### src/rtl/tetris_pkg.sv
// Shared Tetris types and constants: piece encoding, 7-bag mask, LFSR taps and
// the circular bag-selection helper used by the piece randomiser.
package tetris_pkg;

   typedef enum logic [2:0] {
      PIECE_I = 3'd0,
      PIECE_O = 3'd1,
      PIECE_T = 3'd2,
      PIECE_S = 3'd3,
      PIECE_Z = 3'd4,
      PIECE_J = 3'd5,
      PIECE_L = 3'd6
   } piece_type_t;

   typedef logic [6:0] bag_mask_t;

   typedef enum logic [0:0] {
      StFill  = 1'b0,
      StReady = 1'b1
   } queue_state_e;

   localparam logic [15:0] LFSR_TAPS  = 16'hB400;
   localparam bag_mask_t   BAG_FULL   = 7'h7F;
   localparam int          NUM_PIECES = 7;

   // First set bag bit searching circularly upward from start (start 7 folds to 0).
   function automatic logic [2:0] bag_pick(input bag_mask_t bag, input logic [2:0] start);
      logic [2:0] idx;
      logic [2:0] pick;
      logic       found;
      pick  = 3'd0;
      found = 1'b0;
      idx   = (start == 3'd7) ? 3'd0 : start;
      for (int i = 0; i < NUM_PIECES; i++) begin
         if (!found && bag[idx]) begin
            pick  = idx;
            found = 1'b1;
         end
         idx = (idx == 3'd6) ? 3'd0 : idx + 3'd1;
      end
      return pick;
   endfunction

endpackage

### src/rtl/tetris_bag_rng.sv
// 7-bag piece randomiser: free-running 16-bit Galois LFSR plus a mask of pieces
// still available in the current bag. piece_o is combinational; advance_i consumes it.
module tetris_bag_rng
   import tetris_pkg::*;
#(
   parameter logic [15:0] LFSR_SEED = 16'hACE1
) (
   input  logic        clk,
   input  logic        reset,
   input  logic        advance_i,
   output piece_type_t piece_o
);

   logic [15:0] lfsr_q, lfsr_d;
   bag_mask_t   bag_q, bag_d;
   logic [2:0]  pick;

   always_comb begin
      pick    = bag_pick(bag_q, lfsr_q[2:0]);
      piece_o = piece_type_t'(pick);
      lfsr_d  = {1'b0, lfsr_q[15:1]} ^ (lfsr_q[0] ? LFSR_TAPS : 16'h0000);
      bag_d   = bag_q;
      if (advance_i) begin
         bag_d = bag_q & ~(bag_mask_t'(1) << pick);
         // Emptied bag refills in the same cycle so selection never fails.
         if (bag_d == '0) begin
            bag_d = BAG_FULL;
         end
      end
   end

   always_ff @(posedge clk or posedge reset) begin
      if (reset) begin
         lfsr_q <= LFSR_SEED;
         bag_q  <= BAG_FULL;
      end else begin
         lfsr_q <= lfsr_d;
         bag_q  <= bag_d;
      end
   end

endmodule

### src/rtl/tetris_piece_queue.sv
// Piece source: 7-bag randomiser feeding a (PREVIEW_DEPTH+1)-entry preview queue.
// Optional hold slot enabled by defining TETRIS_HOLD_EN.
module tetris_piece_queue
   import tetris_pkg::*;
#(
   parameter int unsigned PREVIEW_DEPTH = 3,
   parameter logic [15:0] LFSR_SEED     = 16'hACE1
) (
   input  logic                         clk,
   input  logic                         reset,
   input  logic                         pop_i,
   input  logic                         hold_i,
   output logic                         valid_o,
   output piece_type_t                  head_o,
   output logic [3*PREVIEW_DEPTH-1:0]   preview_o,
   output logic                         hold_valid_o,
   output piece_type_t                  hold_piece_o,
   output logic                         hold_used_o
);

   localparam int unsigned DepthQ = PREVIEW_DEPTH + 1;
   localparam int unsigned CntW   = $clog2(DepthQ + 1);

   queue_state_e    state_q, state_d;
   piece_type_t     q_q [DepthQ];
   piece_type_t     q_d [DepthQ];
   logic [CntW-1:0] cnt_q, cnt_d;

   piece_type_t gen_piece;
   logic        advance;
   logic        pop_accept;
   logic        hold_take;
   logic        hold_swap;
   logic        shift;

   tetris_bag_rng #(
      .LFSR_SEED (LFSR_SEED)
   ) u_bag_rng (
      .clk       (clk),
      .reset     (reset),
      .advance_i (advance),
      .piece_o   (gen_piece)
   );

   assign pop_accept = (state_q == StReady) && pop_i;
   assign shift      = pop_accept || hold_take;

   always_comb begin
      state_d = state_q;
      cnt_d   = cnt_q;
      q_d     = q_q;
      advance = 1'b0;
      unique case (state_q)
         StFill: begin
            advance = 1'b1;
            for (int unsigned i = 0; i < DepthQ; i++) begin
               if (cnt_q == CntW'(i)) begin
                  q_d[i] = gen_piece;
               end
            end
            cnt_d = cnt_q + CntW'(1);
            if (cnt_q == CntW'(DepthQ - 1)) begin
               state_d = StReady;
            end
         end
         StReady: begin
            if (shift) begin
               for (int unsigned i = 0; i + 1 < DepthQ; i++) begin
                  q_d[i] = q_q[i+1];
               end
               q_d[DepthQ-1] = PIECE_I;
               cnt_d         = CntW'(DepthQ - 1);
               state_d       = StFill;
            end else if (hold_swap) begin
               q_d[0] = hold_piece_o;
            end
         end
      endcase
   end

   always_ff @(posedge clk or posedge reset) begin
      if (reset) begin
         state_q <= StFill;
         cnt_q   <= '0;
         for (int unsigned i = 0; i < DepthQ; i++) begin
            q_q[i] <= PIECE_I;
         end
      end else begin
         state_q <= state_d;
         cnt_q   <= cnt_d;
         q_q     <= q_d;
      end
   end

   assign valid_o = (state_q == StReady);
   assign head_o  = q_q[0];

   for (genvar k = 0; k < PREVIEW_DEPTH; k++) begin : g_preview
      assign preview_o[3*k +: 3] = q_q[k+1];
   end

`ifdef TETRIS_HOLD_EN
   logic        hold_valid_q;
   piece_type_t hold_piece_q;
   logic        hold_used_q;
   logic        hold_req;

   // Pop wins over hold when both arrive together.
   assign hold_req  = (state_q == StReady) && !pop_i && hold_i && !hold_used_q;
   assign hold_take = hold_req && !hold_valid_q;
   assign hold_swap = hold_req && hold_valid_q;

   always_ff @(posedge clk or posedge reset) begin
      if (reset) begin
         hold_valid_q <= 1'b0;
         hold_piece_q <= PIECE_I;
         hold_used_q  <= 1'b0;
      end else begin
         if (pop_accept) begin
            hold_used_q <= 1'b0;
         end else if (hold_req) begin
            hold_used_q <= 1'b1;
         end
         if (hold_req) begin
            hold_piece_q <= q_q[0];
         end
         if (hold_take) begin
            hold_valid_q <= 1'b1;
         end
      end
   end

   assign hold_valid_o = hold_valid_q;
   assign hold_piece_o = hold_piece_q;
   assign hold_used_o  = hold_used_q;
`else
   logic unused_hold;
   assign unused_hold  = hold_i;
   assign hold_take    = 1'b0;
   assign hold_swap    = 1'b0;
   assign hold_valid_o = 1'b0;
   assign hold_piece_o = PIECE_I;
   assign hold_used_o  = 1'b0;
`endif

endmodule
### config.mk
export PLATFORM = ihp-sg13g2
export DESIGN_NAME = tetris_piece_queue
export DESIGN_NICKNAME = d
export VERILOG_FILES = /design/src/rtl/tetris_pkg.sv /design/src/rtl/tetris_bag_rng.sv /design/src/rtl/tetris_piece_queue.sv
export SDC_FILE = /design/constraint.sdc
export NUM_CORES = 1
export LEC_CHECK = 0
export BUFFER_PORTS_ARGS = -buffer_cell sg13g2_buf_2
export CORE_MARGIN = 17
export CORE_UTILIZATION = 45
export DETAILED_ROUTE_END_ITERATION = 12
export PLACE_DENSITY = 0.76
export SLEW_MARGIN = 5
export SYNTH_ARGS = -nofsm -noshare
export SYNTH_HDL_FRONTEND = slang
export SYNTH_SLANG_ARGS = --single-unit
### constraint.sdc
create_clock -name clk -period 2.2 [get_ports clk]
set_clock_uncertainty 0.2 [all_clocks]
set_input_delay 0.22 -clock clk [delete_from_list [all_inputs] [get_ports clk]]
set_output_delay 0.22 -clock clk [all_outputs]
set_load 0.03 [all_outputs]
### ihp-sg13g2_excerpts/config.mk
# Some lines of ihp-sg13g2/config.mk
# A value set with ?= is a default, which the design's own settings replace.
export DONT_USE_CELLS += \
sg13g2_lgcp_1 \
sg13g2_sighold \
sg13g2_slgcp_1 \
sg13g2_dfrbp_2
export CORE_MARGIN ?= 17.5
export PLACE_DENSITY ?= 0.65
export MIN_ROUTING_LAYER    ?= Metal2
export MAX_ROUTING_LAYER    ?= Metal5
### ihp-sg13g2_excerpts/tech.lef
# Some lines of ihp-sg13g2/lef/sg13g2_tech.lef
LAYER Metal1
  TYPE ROUTING ;
  DIRECTION HORIZONTAL ;
  PITCH 0.42 ;
  WIDTH 0.16 ;
END Metal1
LAYER Metal2
  TYPE ROUTING ;
  DIRECTION VERTICAL ;
  PITCH 0.48 ;
  WIDTH 0.20 ;
END Metal2
LAYER Metal3
  TYPE ROUTING ;
  DIRECTION HORIZONTAL ;
  PITCH 0.42 ;
  WIDTH 0.20 ;
END Metal3
LAYER Metal4
  TYPE ROUTING ;
  DIRECTION VERTICAL ;
  PITCH 0.48 ;
  WIDTH 0.20 ;
END Metal4
LAYER Metal5
  TYPE ROUTING ;
  DIRECTION HORIZONTAL ;
  PITCH 0.42 ;
  WIDTH 0.20 ;
END Metal5
# Some lines of ihp-sg13g2/lef/sg13g2_stdcell.lef
SITE CoreSite
  CLASS CORE ;
  SIZE 0.48 BY 3.78 ;
END CoreSite
### ihp-sg13g2_excerpts/setRC.tcl
# Some lines of ihp-sg13g2/setRC.tcl
# kohm/um and pF/um, for estimates until the routed wires are extracted.
set_layer_rc -layer Metal2 -resistance 2.53519E-03 -capacitance 1.69121E-04
set_layer_rc -layer Metal3 -resistance 1.54329E-03 -capacitance 1.82832E-04
set_layer_rc -layer Metal4 -resistance 6.31424E-04 -capacitance 1.66454E-04
set_layer_rc -layer Metal5 -resistance 6.84051E-04 -capacitance 8.57431E-05
set_wire_rc -signal -resistance 2.07259E-03 -capacitance 1.73072E-04
set_wire_rc -clock -resistance 2.48603E-03 -capacitance 1.44812E-04
### ihp-sg13g2_excerpts/cells.lib
/* An excerpt, not the whole library; the values are those that the flow read. Cells: for some kinds
   of gate, the type with the most total area after synthesis of the first run. Some cells of the
   worst setup path after synthesis of the first run are included. Delay tables are given for some
   arcs of that path, cut to the rows and columns near its slews and loads. Of an arc's conditions,
   only those that set its delay on the path are kept. Other cells, attributes and tables are
   omitted. */
/* ihp-sg13g2/lib/sg13g2_stdcell_typ_1p20V_25C.lib */
library (sg13g2_stdcell_typ_1p20V_25C) {
  delay_model : table_lookup;
  capacitive_load_unit (1,pf);
  leakage_power_unit : "1pW";
  time_unit : "1ns";
  voltage_unit : "1V";
  nom_temperature : 25;
  nom_voltage : 1.2;
  operating_conditions (sg13g2_stdcell_typ_1p20V_25C) {
    process : 1;
    temperature : 25;
    voltage : 1.2;
  }
  lu_table_template (TIMING_DELAY_7x7ds1) {
    variable_1 : input_net_transition;
    variable_2 : total_output_net_capacitance;
  }
  cell (sg13g2_a21oi_1) {
    area : 9.072;
    cell_leakage_power : 114.477;
    pin (Y) {
      direction : "output";
      function : "!((A1*A2)+B1)";
    }
    pin (A1) {
      direction : "input";
      capacitance : 0.00301392;
      rise_capacitance : 0.00298592;
      fall_capacitance : 0.00304192;
    }
    pin (A2) {
      direction : "input";
      capacitance : 0.00304949;
      rise_capacitance : 0.00309582;
      fall_capacitance : 0.00300316;
    }
    pin (B1) {
      direction : "input";
      capacitance : 0.00287829;
      rise_capacitance : 0.0029488;
      fall_capacitance : 0.00280779;
    }
  }
  cell (sg13g2_a22oi_1) {
    area : 10.8486;
    pin (Y) {
      direction : "output";
      function : "!((A1*A2)+(B1*B2))";
      timing () {
        related_pin : "A1";
        timing_sense : negative_unate;
        timing_type : combinational;
        when : "(A2 * B1)";
        cell_fall (TIMING_DELAY_7x7ds1) {
          index_1 ("0.0186, 0.0966, 0.174");
          index_2 ("0.001, 0.0234, 0.039");
          values ( \
            "0.0444888, 0.13967, 0.203851", \
            "0.0760862, 0.181709, 0.246306", \
            "0.0964667, 0.219119, 0.286968" \
          );
        }
      }
    }
    pin (A1) {
      direction : "input";
      capacitance : 0.00310361;
      rise_capacitance : 0.00308057;
      fall_capacitance : 0.00312665;
    }
    pin (A2) {
      direction : "input";
      capacitance : 0.00309569;
      rise_capacitance : 0.00314706;
      fall_capacitance : 0.00304433;
    }
    pin (B1) {
      direction : "input";
      capacitance : 0.00303787;
      rise_capacitance : 0.00317505;
      fall_capacitance : 0.0029007;
    }
    pin (B2) {
      direction : "input";
      capacitance : 0.00301539;
      rise_capacitance : 0.00307879;
      fall_capacitance : 0.002952;
    }
  }
  cell (sg13g2_buf_16) {
    area : 45.36;
    pin (X) {
      direction : "output";
      function : "A";
      timing () {
        related_pin : "A";
        timing_sense : positive_unate;
        timing_type : combinational;
        cell_rise (TIMING_DELAY_7x7ds1) {
          index_1 ("0.0186, 0.0966, 0.174");
          index_2 ("0.001, 0.3744, 0.624");
          values ( \
            "0.0559696, 0.129942, 0.174003", \
            "0.09361, 0.168776, 0.212744", \
            "0.118026, 0.195208, 0.238981" \
          );
        }
      }
    }
    pin (A) {
      direction : "input";
      capacitance : 0.0170499;
      rise_capacitance : 0.0173358;
      fall_capacitance : 0.016764;
    }
  }
  cell (sg13g2_buf_8) {
    area : 23.5872;
    cell_leakage_power : 692.69;
    pin (X) {
      direction : "output";
      function : "A";
    }
    pin (A) {
      direction : "input";
      capacitance : 0.00856578;
      rise_capacitance : 0.00870885;
      fall_capacitance : 0.00842272;
    }
  }
  cell (sg13g2_dfrbpq_1) {
    area : 48.9888;
    cell_leakage_power : 510.516;
    pin (Q) {
      direction : "output";
      function : "IQ";
    }
    pin (CLK) {
      direction : "input";
      capacitance : 0.00276968;
      rise_capacitance : 0.00296935;
      fall_capacitance : 0.00253673;
    }
    pin (D) {
      direction : "input";
      capacitance : 0.00141962;
      rise_capacitance : 0.00140953;
      fall_capacitance : 0.00142972;
    }
    pin (RESET_B) {
      direction : "input";
      capacitance : 0.00508666;
      rise_capacitance : 0.00509659;
      fall_capacitance : 0.00507838;
    }
    ff (IQ,IQN) {
      clear : "RESET_B'";
      clocked_on : "CLK";
      next_state : "D";
    }
  }
  cell (sg13g2_nand3_1) {
    area : 9.072;
    pin (Y) {
      direction : "output";
      function : "!(A*B*C)";
      timing () {
        related_pin : "B";
        timing_sense : negative_unate;
        timing_type : combinational;
        cell_fall (TIMING_DELAY_7x7ds1) {
          index_1 ("0.0186, 0.0966, 0.174");
          index_2 ("0.001, 0.0234");
          values ( \
            "0.0533148, 0.188643", \
            "0.0793009, 0.223065", \
            "0.0964369, 0.254611" \
          );
        }
      }
    }
    pin (A) {
      direction : "input";
      capacitance : 0.00287977;
      rise_capacitance : 0.00291574;
      fall_capacitance : 0.0028438;
    }
    pin (B) {
      direction : "input";
      capacitance : 0.00300949;
      rise_capacitance : 0.00311491;
      fall_capacitance : 0.00290407;
    }
    pin (C) {
      direction : "input";
      capacitance : 0.00297917;
      rise_capacitance : 0.00310025;
      fall_capacitance : 0.00285809;
    }
  }
  cell (sg13g2_nor2b_2) {
    area : 12.7008;
    pin (Y) {
      direction : "output";
      function : "!(A+!B_N)";
      timing () {
        related_pin : "B_N";
        timing_sense : positive_unate;
        timing_type : combinational;
        cell_rise (TIMING_DELAY_7x7ds1) {
          index_1 ("0.3294, 0.6408, 1.263");
          index_2 ("0.001, 0.0468, 0.078");
          values ( \
            "0.178896, 0.316831, 0.406917", \
            "0.230183, 0.372619, 0.462722", \
            "0.299348, 0.451771, 0.541562" \
          );
        }
      }
    }
    pin (A) {
      direction : "input";
      capacitance : 0.00567165;
      rise_capacitance : 0.00582798;
      fall_capacitance : 0.00551533;
    }
    pin (B_N) {
      direction : "input";
      capacitance : 0.00268047;
      rise_capacitance : 0.00272502;
      fall_capacitance : 0.00263592;
    }
  }
  cell (sg13g2_o21ai_1) {
    area : 9.072;
    cell_leakage_power : 126.64;
    pin (Y) {
      direction : "output";
      function : "!((A1+A2)*B1)";
    }
    pin (A1) {
      direction : "input";
      capacitance : 0.00337155;
      rise_capacitance : 0.00346418;
      fall_capacitance : 0.00327892;
    }
    pin (A2) {
      direction : "input";
      capacitance : 0.0033406;
      rise_capacitance : 0.00352754;
      fall_capacitance : 0.00315366;
    }
    pin (B1) {
      direction : "input";
      capacitance : 0.00320963;
      rise_capacitance : 0.00329962;
      fall_capacitance : 0.00311964;
    }
  }
}
# --- Yosys cells after proc, flatten, opt, wreduce, memory -nomap -nowiden ---
# Cells that the tools add are included.
totals:
  in_bits: 4
  ff_bits: 39
  output_inout_bits: 18
  word_cells: 109
classes:
  n_reduce_logical: 19
  eq_ne: 15
  n_shift: 1
  bitwise_logic: 4
  n_addsub: 7
  order_cmp: 7
  muxes: 48
op_table:
  columns: ["cell", "n"]
  rows:
  - ["$mux W3", 20]
  - ["$lt A3 B4 Y1 const B", 7]
  - ["$pmux W12 S2", 1]
  - ["$add A3 B1 Y3 const B", 7]
  - ["$bmux W1 S3", 7]
  - ["$eq A3 B3 Y1 const B", 7]
  - ["$mux W16", 1]
  - ["$xor A15 B16 Y16", 1]
  - ["$mux W1", 15]
  - ["$mux W9", 1]
  - ["$ne A2 B2 Y1 const B", 4]
  - ["$reduce_and A2 Y1", 4]
  - ["$and A7 B7 Y7", 1]
  - ["$logic_and A1 B1 Y1", 7]
  - ["$logic_not A7 Y1", 1]
  - ["$mux W7", 1]
  - ["$not A7 Y7", 1]
  - ["$shl A1 B3 Y7 const A", 1]
  - ["$eq A3 B2 Y1 const B", 2]
  - ["$logic_not A1 Y1", 6]
  - ["$pmux W3 S2", 1]
  - ["$eq A3 B1 Y1 const B", 1]
  - ["$logic_not A3 Y1", 1]
  - ["$ne A2 B1 Y1 const B", 1]
  - ["2 further kinds", 2]

# --- Logic depth before layout (Yosys ltp) ---
# Gate-level depths: netlist of the first run.
logic_depth:
  depth_word: 28
  ltp_mapped: 16
  depth_no_buf: 11

# --- By module ---
# Synthesis of the first run repeated with hierarchy kept, for this count alone.
hier_totals:
  hier_cells: 359
  hier_area_um2: 5318.9
modules_own_cells:
  columns: ["mod", "n_inst", "seq_area_each_um2", "area_each_um2", "cells_each"]
  rows:
  - ["tetris_bag_rng", 1, 1126.7, 3798.5, 284]
  - ["tetris_piece_queue", 1, 783.8, 1520.4, 75]

# --- Worst setup path before layout of the first run ---
# No wires, ideal clock.
synth_path:
  path_kind: "reg-to-reg"
  from: "reg u_bag_rng.lfsr_q[0]"
  to: "reg u_bag_rng.bag_q[0]"
  path_buffers: 3
  path_stages_with_launch: 15
  arrival_ns: 1.928
  required_ns: 1.871
  slack_ns: -0.057
  setup_ns: 0.129
  period_less_slack_ns: 2.257
  path_cell_list: "dfrbpq_1 > buf_16 > mux2_2 > nand2b_1 > a221oi_1 > buf_2 > nor3_1 > a22oi_1 > nand3_1 > a221oi_1 > nor2b_2 > a22oi_1 > a22oi_1 > buf_4 > a22oi_1"
synth_between:
  elab_chain_cells: 28
  word_cells_on_any_way: 64
  cone_classes: "6 x add/sub; 7 x eq/ne; 1 x shift; 35 x mux; 2 x bitwise; 13 x reduce/logical"
synth_rtl:
  columns: ["element", "line_no", "source"]
  rows:
  - ["start: declaration", "tetris_bag_rng.sv:14", "logic [15:0] lfsr_q, lfsr_d;"]
  - ["start signal: assignment", "tetris_bag_rng.sv:37", "lfsr_q <= lfsr_d;"]
  - ["$eq A3 B3 Y1", "tetris_pkg.sv:33", "idx = (start == 3'd7) ? 3'd0 : start;"]
  - ["$mux W3 *", "tetris_pkg.sv:33", null]
  - ["branches (longest 20 deep; another with $add A3 B1 Y3)", null, null]
  - ["$mux W3 *", "tetris_pkg.sv:35", "if (!found && bag[idx]) begin"]
  - ["$shl A1 B3 Y7 *", "tetris_bag_rng.sv:24", "bag_d = bag_q & ~(bag_mask_t'(1) << pick);"]
  - ["$not A7 Y7 *", "tetris_bag_rng.sv:24", null]
  - ["$and A7 B7 Y7 *", "tetris_bag_rng.sv:24", null]
  - ["$logic_not A7 Y1", "tetris_bag_rng.sv:26", "if (bag_d == '0) begin"]
  - ["$mux W7 *", "tetris_bag_rng.sv:26", null]
  - ["end signal: assignment", "tetris_bag_rng.sv:38", "bag_q <= bag_d;"]
  - ["end: declaration", "tetris_bag_rng.sv:15", "bag_mask_t bag_q, bag_d;"]
# Mark *: on every way between the ends. The select of a mux whose other input is x is not followed.
# A chain may end at the register's enable or synchronous reset.

# --- Final worst setup path of the first run ---
# Same ends and word-level chain as after synthesis.

# --- Use of the excerpt's cells after synthesis of the first run ---
synth_cell_usage:
  columns: ["cell_type", "n", "area_um2"]
  rows:
  - ["dfrbpq_1", 39, 1910.6]
  - ["o21ai_1", 32, 290.3]
  - ["a21oi_1", 31, 281.2]
  - ["a22oi_1", 18, 195.3]
  - ["buf_8", 8, 188.7]
  - ["nand3_1", 13, 117.9]
  - ["buf_16", 2, 90.7]
  - ["nor2b_2", 4, 50.8]
  - ["types not in the excerpt (28)", 193, 2003.1]
  - ["total", 340, 5128.6]

# --- Slew, load and delay along the worst setup path after synthesis of the first run ---
# No wires, ideal clock.
synth_launch:
  path_kind: "reg-to-reg"
  launch_clk_at_ns: 0.0000
synth_path_arcs:
  columns: ["cell_type", "pins", "edge_in_out", "input_transition_ns", "fanout", "load_pF", "cell_delay_ns", "out_arrival_ns"]
  rows:
  - ["dfrbpq_1", "CLK to Q", "rise to rise", 0.0000, 2, 0.0188, 0.1989, 0.1989]
  - ["buf_16", "A to X", "rise to rise", 0.0853, 10, 0.0500, 0.0980, 0.2969]
  - ["mux2_2", "S to X", "rise to fall", 0.0292, 2, 0.0053, 0.1720, 0.4689]
  - ["nand2b_1", "A_N to Y", "fall to fall", 0.0402, 2, 0.0060, 0.0932, 0.5621]
  - ["a221oi_1", "A1 to Y", "fall to rise", 0.0529, 1, 0.0027, 0.1342, 0.6963]
  - ["buf_2", "A to X", "rise to rise", 0.1048, 8, 0.0244, 0.1326, 0.8289]
  - ["nor3_1", "A to Y", "rise to fall", 0.0628, 2, 0.0060, 0.0590, 0.8879]
  - ["a22oi_1", "B1 to Y", "fall to rise", 0.0723, 1, 0.0031, 0.0909, 0.9788]
  - ["nand3_1", "B to Y", "rise to fall", 0.0737, 1, 0.0029, 0.0839, 1.0626]
  - ["a221oi_1", "B1 to Y", "fall to rise", 0.0685, 7, 0.0222, 0.3046, 1.3673]
  - ["nor2b_2", "B_N to Y", "rise to rise", 0.3418, 4, 0.0121, 0.2145, 1.5818]
  - ["a22oi_1", "A1 to Y", "rise to fall", 0.0902, 1, 0.0031, 0.0835, 1.6653]
  - ["a22oi_1", "A1 to Y", "fall to rise", 0.0583, 1, 0.0039, 0.0854, 1.7507]
  - ["buf_4", "A to X", "rise to rise", 0.0753, 7, 0.0218, 0.1183, 1.8690]
  - ["a22oi_1", "A2 to Y", "rise to fall", 0.0409, 1, 0.0014, 0.0589, 1.9279]
synth_capture:
  arrival_ns: 1.9279
  required_ns: 1.8706
  slack_ns: -0.0574

==> results of run 1 <==
[state kept, by name, summed over array words and instances (netlist names)]
| signal | cells |
|---|---|
| u_bag_rng.bag_q | 7 |
| u_bag_rng.lfsr_q | 16 |
| head_o | 3 |
| valid_o | 1 |
| cnt_q | 3 |
| preview_o | 9 |
[cell families after synthesis]
kind of cell,synth area share [%]
and+or+nand+nor,23.4
AOI/OAI and AO/OA,19.9
buffers and inverters,11.6
DFF,37.3
muxes,6.19
xor gates and xnor gates,1.42
other,0.142
[worst reg2reg max path: stages, from the launching register on]
cell and delay (ps):
dfrbpq_2 260, mux2_1 210, buf_1 80, buf_1 70, a22oi_1 100, nor2_1 80
nor3_2 120, nand4_1 180, buf_2 130, buf_1 70, o21ai_1 110, a221oi_1 90
buf_2 110, buf_8 80, nor2_1 90, o21ai_1 100, a21oi_2 160, a22oi_1 110
[cells in the mapped netlist, types with 8 or more instances]
| cell | count | share of area, % |
|---|---|---|
| a21o_1 | 11 | 2.7 |
| a21oi_1 | 31 | 5.5 |
| a22oi_1 | 18 | 3.8 |
| and2_1 | 13 | 2.3 |
| buf_1 | 11 | 1.6 |
| buf_8 | 8 | 3.7 |
| dfrbpq_1 | 39 | 37 |
| inv_1 | 17 | 1.8 |
| mux2_1 | 9 | 3.2 |
| nand2_1 | 26 | 3.7 |
| nand2b_1 | 10 | 1.8 |
| nand3_1 | 13 | 2.3 |
| nand3b_1 | 10 | 2.5 |
| nor2_1 | 17 | 2.4 |
| nor3_1 | 16 | 2.8 |
| o21ai_1 | 32 | 5.7 |
[power by group]
part	total [mW]	internal, mW	switching, mW
Combinational	1.84	0.872	0.968
Sequential	1.37	1.23	0.134
Clock	0.344	0.182	0.162
Total	3.55	2.29	1.26
[worst max-delay path by stage]
stage	cells past startpoint	endpoint	slack, ps	from
3_3_place_gp	15	u_bag_rng.bag_q[0]$_DFFE_PP1N_	-190	u_bag_rng.lfsr_q[2]$_DFF_PP0_
4_1_cts	14	u_bag_rng.bag_q[0]$_DFFE_PP1N_	-160	u_bag_rng.lfsr_q[0]$_DFF_PP1_
3_5_place_dp	15	u_bag_rng.bag_q[5]$_DFFE_PP1N_	-300	u_bag_rng.lfsr_q[0]$_DFF_PP1_
6_report	17	u_bag_rng.bag_q[0]$_DFFE_PP1N_	-270	u_bag_rng.lfsr_q[0]$_DFF_PP1_
5_1_grt	15	u_bag_rng.bag_q[0]$_DFFE_PP1N_	-420	u_bag_rng.lfsr_q[2]$_DFF_PP0_
2_1_floorplan	14	u_bag_rng.bag_q[0]$_DFFE_PP1N_	-30	u_bag_rng.lfsr_q[0]$_DFF_PP1_
[metal layers]
| metal | global-route usage [%] | vias up |
|---|---|---|
| Metal5 | 0 | - |
| Metal4 | 0.0702 | 8 |
| Metal3 | 10.9 | 197 |
| Metal2 | 20.8 | 1418 |
| Metal1 | - | 1521 |
[cell type report]
cell class                      count  area [um2]  share of cell area (%)
Clock buffer                       15         174                    2.68
Clock inverter                      1        5.44                  0.0839
Inverter                           18        99.8                    1.54
Multi-Input combinational cell    250        2710                    41.8
Sequential cell                    39        1920                    29.6
Tie cell                            5        36.3                   0.559
Timing Repair Buffer              166        1540                    23.7
[repair_timing]
action,in CTS,in global routing
endpoints found under the setup margin,19,19
gates resized for setup,27,25
pin swaps,22,25
setup buffers,18,10
==> metrics.txt, run 1 <==
Synth cell types 36; GR Util All Layers 7.64%; DP Worst Slack -295 ps; pins over their fanout limit 0; drt total wl 11,200 um; FF-to-FF Start u_bag_rng.lfsr_q[0]$_DFF_PP1_; Metal4 wire len 937 um; share of the yosys chip area belonging to registers 37.3%; # Taps 0; Cells after DPL 453; first-pass GRT wire length 17,800 um; Critical Path RT 2100 ps; Num CTS Buffers 9; total negative setup slack -3160 ps; crit-path cells mux2_1 > buf_1 > buf_1 > a22oi_1 > nor2_1 > nor3_2 > nand4_1 > buf_2 > buf_1 > o21ai_1 > a221oi_1 > buf_2 > buf_8 > nor2_1 > o21ai_1 > a21oi_2 > a22oi_1; Worst Max-Slew Pin Slew 440 ps; FILL cells 550; DR WL/cell 22.6 um; Final Util 59.9%; power consumption 3.55 mW; final std cells w/o fill 494; final hold violations 1; Bufs on Longest Clock Path 2; hold wc startpoint u_bag_rng.lfsr_q[4]$_DFF_PP0_; worst path buffer plus inverter count 6; Worst Setup End Kind flip-flop; die area 0.0198 mm2; crit path kind flip-flop to flip-flop; end of the worst register-to-register path u_bag_rng.bag_q[0]$_DFFE_PP1N_; Die X 141 um; # diodes 0; WHS Path Cells 0; DRT Metal2 WL 5780 um; Hold Crit Class flip-flop to flip-flop; largest net degree at the start of global routing 9; failing checks hold timing, setup timing; Synth Instances 340; Final ANT Viol Nets 0; clock root cell buf_4; layout cell share with drive strength beyond 1 19.8%; htree depth 3; placed cell areas 0.00585 mm2; die extent in y 141 um; via count 3,144; Post-Layout Inst Area 0.00649 mm2; CTS tree done; vias in the first global route 2,892; fin crit period 2470 ps; most used cell, CP buf_1; Sink Count 39; antenna violations before repair 0; Final WS setup -265 ps; final worst path period share 112%; Peak supply drop 0.00753 V; WL Metal3 4390 um; Residual DRC 0; IO Pins 22; crit start category flip-flop; max_slew headroom 82.4%; mean post-synth cell area 15.1 um2; Most used DFF post-synth dfrbpq_1; Slew Viols, Final 0; slowest stage delay, CP 260 ps; RePlAce Congestion 0.471; Final HPWL DP 8210 um; Yosys warning count 1; Area Overhead vs Synth 26.5%; Iter 0 DRT Violations 293; hold slack final -0.390 ps; Core Area 0.0108 mm2; worst reg2reg path depth 17; commonest non-fill, non-tap cell in the layout buf_1; synthesized area 0.00513 mm2; clk slew on worst S/H paths 50 ps; highest metal used Metal5; cell family with most CP delay compound AO/OA/AOI/OAI gates; fin nets 493; outcome finished, violations left; R2R setup slack -270 ps; hold path endpoint u_bag_rng.lfsr_q[3]$_DFF_PP0_; LEAKAGE 322 nW; Power Dens Cells 547 mW/mm2; Overflow after GRT 0; RSZ-0062 raised after global routing true; Critical Path AT 2360 ps; CP Max Fanout 8; starting density of the core 47.4%; PortBufs 15; Worst path slowest cell dfrbpq_2; number of cell rows 27; Clk Latency, worst-skew pair 220 ps; flops & latches, synth 39; fmax 406 MHz; DR pass1 iterations 5; # hold bufs at CTS 0; max-cap viol count 0; final setup violating endpoints 19; vias per cell 6.36; most frequent cells in the layout buf_1, buf_2, dfrbpq_1
(Power assumes the default switching activity.)
==> run 2, diff against run 1 <==
--- a/config.mk
+++ b/config.mk
@@ -10,6 +10,7 @@
 export CORE_UTILIZATION = 45
 export DETAILED_ROUTE_END_ITERATION = 12
 export PLACE_DENSITY = 0.76
+export SETUP_SLACK_MARGIN = 0.4
 export SLEW_MARGIN = 5
 export SYNTH_ARGS = -nofsm -noshare
 export SYNTH_HDL_FRONTEND = slang
==> run 2 against run 1 <==
Compared with the run above:
- the flow finishes with violations (setup timing)
- via count fell by 4.3%
- flip-flop and latch count did not move
- sequential share of layout area is 0.17 points higher
- highest routed layer is now Metal4
==> metrics.txt, run 2 (synthesis gave the netlist of run 1 again) <==
outcome finished, violations left (unchanged); failing checks setup timing (was hold timing, setup timing); Final ANT Viol Nets 0 (unchanged); Iter 0 DRT Violations 253 (was 293); worst reg2reg path depth 17 (unchanged); Critical Path AT 2230 ps (was 2360 ps); htree depth 3 (unchanged); fin crit period 2340 ps (was 2470 ps); Residual DRC 0 (unchanged); crit start category flip-flop (unchanged); hold slack final 0.0774 ps (was -0.390 ps); first-pass GRT wire length 16,900 um (was 17,800 um); antenna violations before repair 0 (unchanged); DR WL/cell 22.0 um (was 22.6 um); max-cap viol count 0 (unchanged); die extent in y 141 um (unchanged); R2R setup slack -140 ps (was -270 ps); GR Util All Layers 7.26% (was 7.64%); Slew Viols, Final 0 (unchanged); largest net degree at the start of global routing 9 (unchanged); Hold Crit Class flip-flop to flip-flop (unchanged); clock root cell buf_4 (unchanged); Sw Pwr 1.25 mW (was 1.26 mW); final worst path period share 106% (was 112%); most frequent cells in the layout buf_1, dfrbpq_1, o21ai_1, buf_2, a21oi_1 (was buf_1, buf_2, dfrbpq_1); WHS Path Cells 0 (unchanged); grt Metal4 use 0% (was 0.0702%); Reg with most FFs u_bag_rng.lfsr_q (unchanged); CP Max Fanout 7 (was 8); Critical Path RT 2090 ps (was 2100 ps); final hold violations 0 (was 1); Sink Count 39 (unchanged); fmax 428 MHz (was 406 MHz); LEAKAGE 314 nW (was 322 nW); final setup violating endpoints 18 (was 19); sequential share of power 38.4% (was 38.5%); Worst Setup End Kind flip-flop (unchanged); RSZ-0062 raised after global routing true (unchanged); Metal3 Track Usage GR 10.5% (was 10.9%); # Taps 0 (unchanged); slowest stage delay, CP 230 ps (was 260 ps); total negative setup slack -1420 ps (was -3160 ps); DR pass1 iterations 7 (was 5); Worst Max-Slew Pin Slew 472 ps (was 440 ps); starting density of the core 47.4% (unchanged); max_slew headroom 81.2% (was 82.4%); Final Util 59.6% (was 59.9%); via count 3,008 (was 3,144); Overflow after GRT 0 (unchanged); gr busiest metal Metal2 (unchanged); vias in the first global route 2,785 (was 2,892); PortBufs 15 (unchanged); P_int 2.31 mW (was 2.29 mW); Num CTS Buffers 9 (unchanged); Metal2 usage 19.6% (was 20.8%); pins over their fanout limit 0 (unchanged); Area Overhead vs Synth 25.8% (was 26.5%); Final HPWL DP 7750 um (was 8210 um); layout cell share with drive strength beyond 1 18.5% (was 19.8%); fin nets 491 (was 493); Power Dens Cells 552 mW/mm2 (was 547 mW/mm2); Core Area 0.0108 mm2 (unchanged); # diodes 0 (unchanged); Gate power share 52.2% (was 51.8%); Bufs on Longest Clock Path 2 (unchanged); most used cell, CP buf_1 (unchanged); drt total wl 10,800 um (was 11,200 um); die area 0.0198 mm2 (unchanged); CTS tree done (unchanged); Final WS setup -138 ps (was -265 ps); switching part of the total power 35.0% (was 35.6%); Clk Latency, worst-skew pair 220 ps (about the same); Peak supply drop 0.00463 V (was 0.00753 V); Clk pwr share 9.4% (was 9.7%); Worst path slowest cell dfrbpq_2 (unchanged); RePlAce Congestion 0.502 (was 0.471); commonest non-fill, non-tap cell in the layout buf_1 (unchanged); clk slew on worst S/H paths 40 ps (was 50 ps); Die X 141 um (unchanged); IO Pins 22 (unchanged); number of cell rows 27 (unchanged); max FFs per register 16 (unchanged); vias per cell 6.11 (was 6.36); crit-path cells buf_8 > mux2_1 > buf_1 > a22oi_1 > nor2_2 > buf_1 > or2_1 > buf_1 > buf_1 > nand3_1 > and4_1 > a21o_1 > and4_1 > a22oi_1 > a22oi_1 > buf_2 > a21oi_1 (was mux2_1 > buf_1 > buf_1 > a22oi_1 > nor2_1 > nor3_2 > nand4_1 > buf_2 > buf_1 > o21ai_1 > a221oi_1 > buf_2 > buf_8 > nor2_1 > o21ai_1 > a21oi_2 > a22oi_1); crit path kind flip-flop to flip-flop (unchanged)
## run 2: cell count changes in the layout (fill, tap and decap cells not counted), moves of 2 or more
cell,previous run,this run
a21oi_2,7,4
buf_2,39,32
buf_1,117,122
dlygate4sd3_1,0,2
buf_4,11,9
nor3_2,7,9
nor3_1,9,7
a21oi_1,26,29
## run 2: power by group through the flow
stage	sequential (mW)	clock [mW]	combinational, mW
finish	1.37	0.336	1.86
global placement	1.37	0	1.52
detailed placement	1.37	0	1.56
CTS	1.36	0.345	1.75
global route	1.39	0.375	2.01
floorplan	1.42	0	1.02
## run 2: path summary, 6_finish.rpt
kind | start | to
max in group asynchronous | reset | u_bag_rng.bag_q[5]$_DFFE_PP1N_
worst max-delay path | u_bag_rng.lfsr_q[0]$_DFF_PP1_ | u_bag_rng.bag_q[4]$_DFFE_PP1N_
worst min-delay path | u_bag_rng.lfsr_q[6]$_DFF_PP1_ | u_bag_rng.lfsr_q[5]$_DFF_PP1_
min in group asynchronous | reset | head_o[2]$_DFFE_PP0P_
worst min register to register | u_bag_rng.lfsr_q[6]$_DFF_PP1_ | u_bag_rng.lfsr_q[5]$_DFF_PP1_
worst max register to register | u_bag_rng.lfsr_q[0]$_DFF_PP1_ | u_bag_rng.bag_q[4]$_DFFE_PP1N_
## run 2: cell type report
cell class | count | area, um2
Fill cell | 587 | 4370
Multi-Input combinational cell | 250 | 2720
Sequential cell | 39 | 1920
Timing Repair Buffer | 164 | 1500
Clock buffer | 15 | 174
Inverter | 18 | 102
Tie cell | 5 | 36.3
Clock inverter | 1 | 5.44
## run 2: repair_timing
item	in CTS	in global routing
setup buffers	14	15
pin swaps	14	19
resized for setup	18	21
endpoints found under the hold margin	2	0
setup endpoints to repair	19	19
hold buffers	2	0
cloned	0	0
## run 2: layer usage
metal,vias up,wire (um)
Metal5,-,0
Metal4,0,766
Metal3,145,4360
Metal2,1341,5700
Metal1,1522,-
## run 2: worst max-delay path: cells and delay by family (launching register included)
kind            cells  cell delay, ps
mux                 1             160
flops               1             230
compound gates      5             480
buf+inv             6             550
simple gates        5             590
## run 2: per-stage QoR
step           power (mW)  area [um2]  std cells  setup WS [ps]
3_5_place_dp         2.94        5810        445           -137
5_1_grt              3.78        6450        492           -324
3_3_place_gp         2.89        5810        445          -76.7
2_1_floorplan        2.44        5190        344          -25.2
4_1_cts              3.45        6260        477          -92.2
6_report             3.56        6450        492           -138
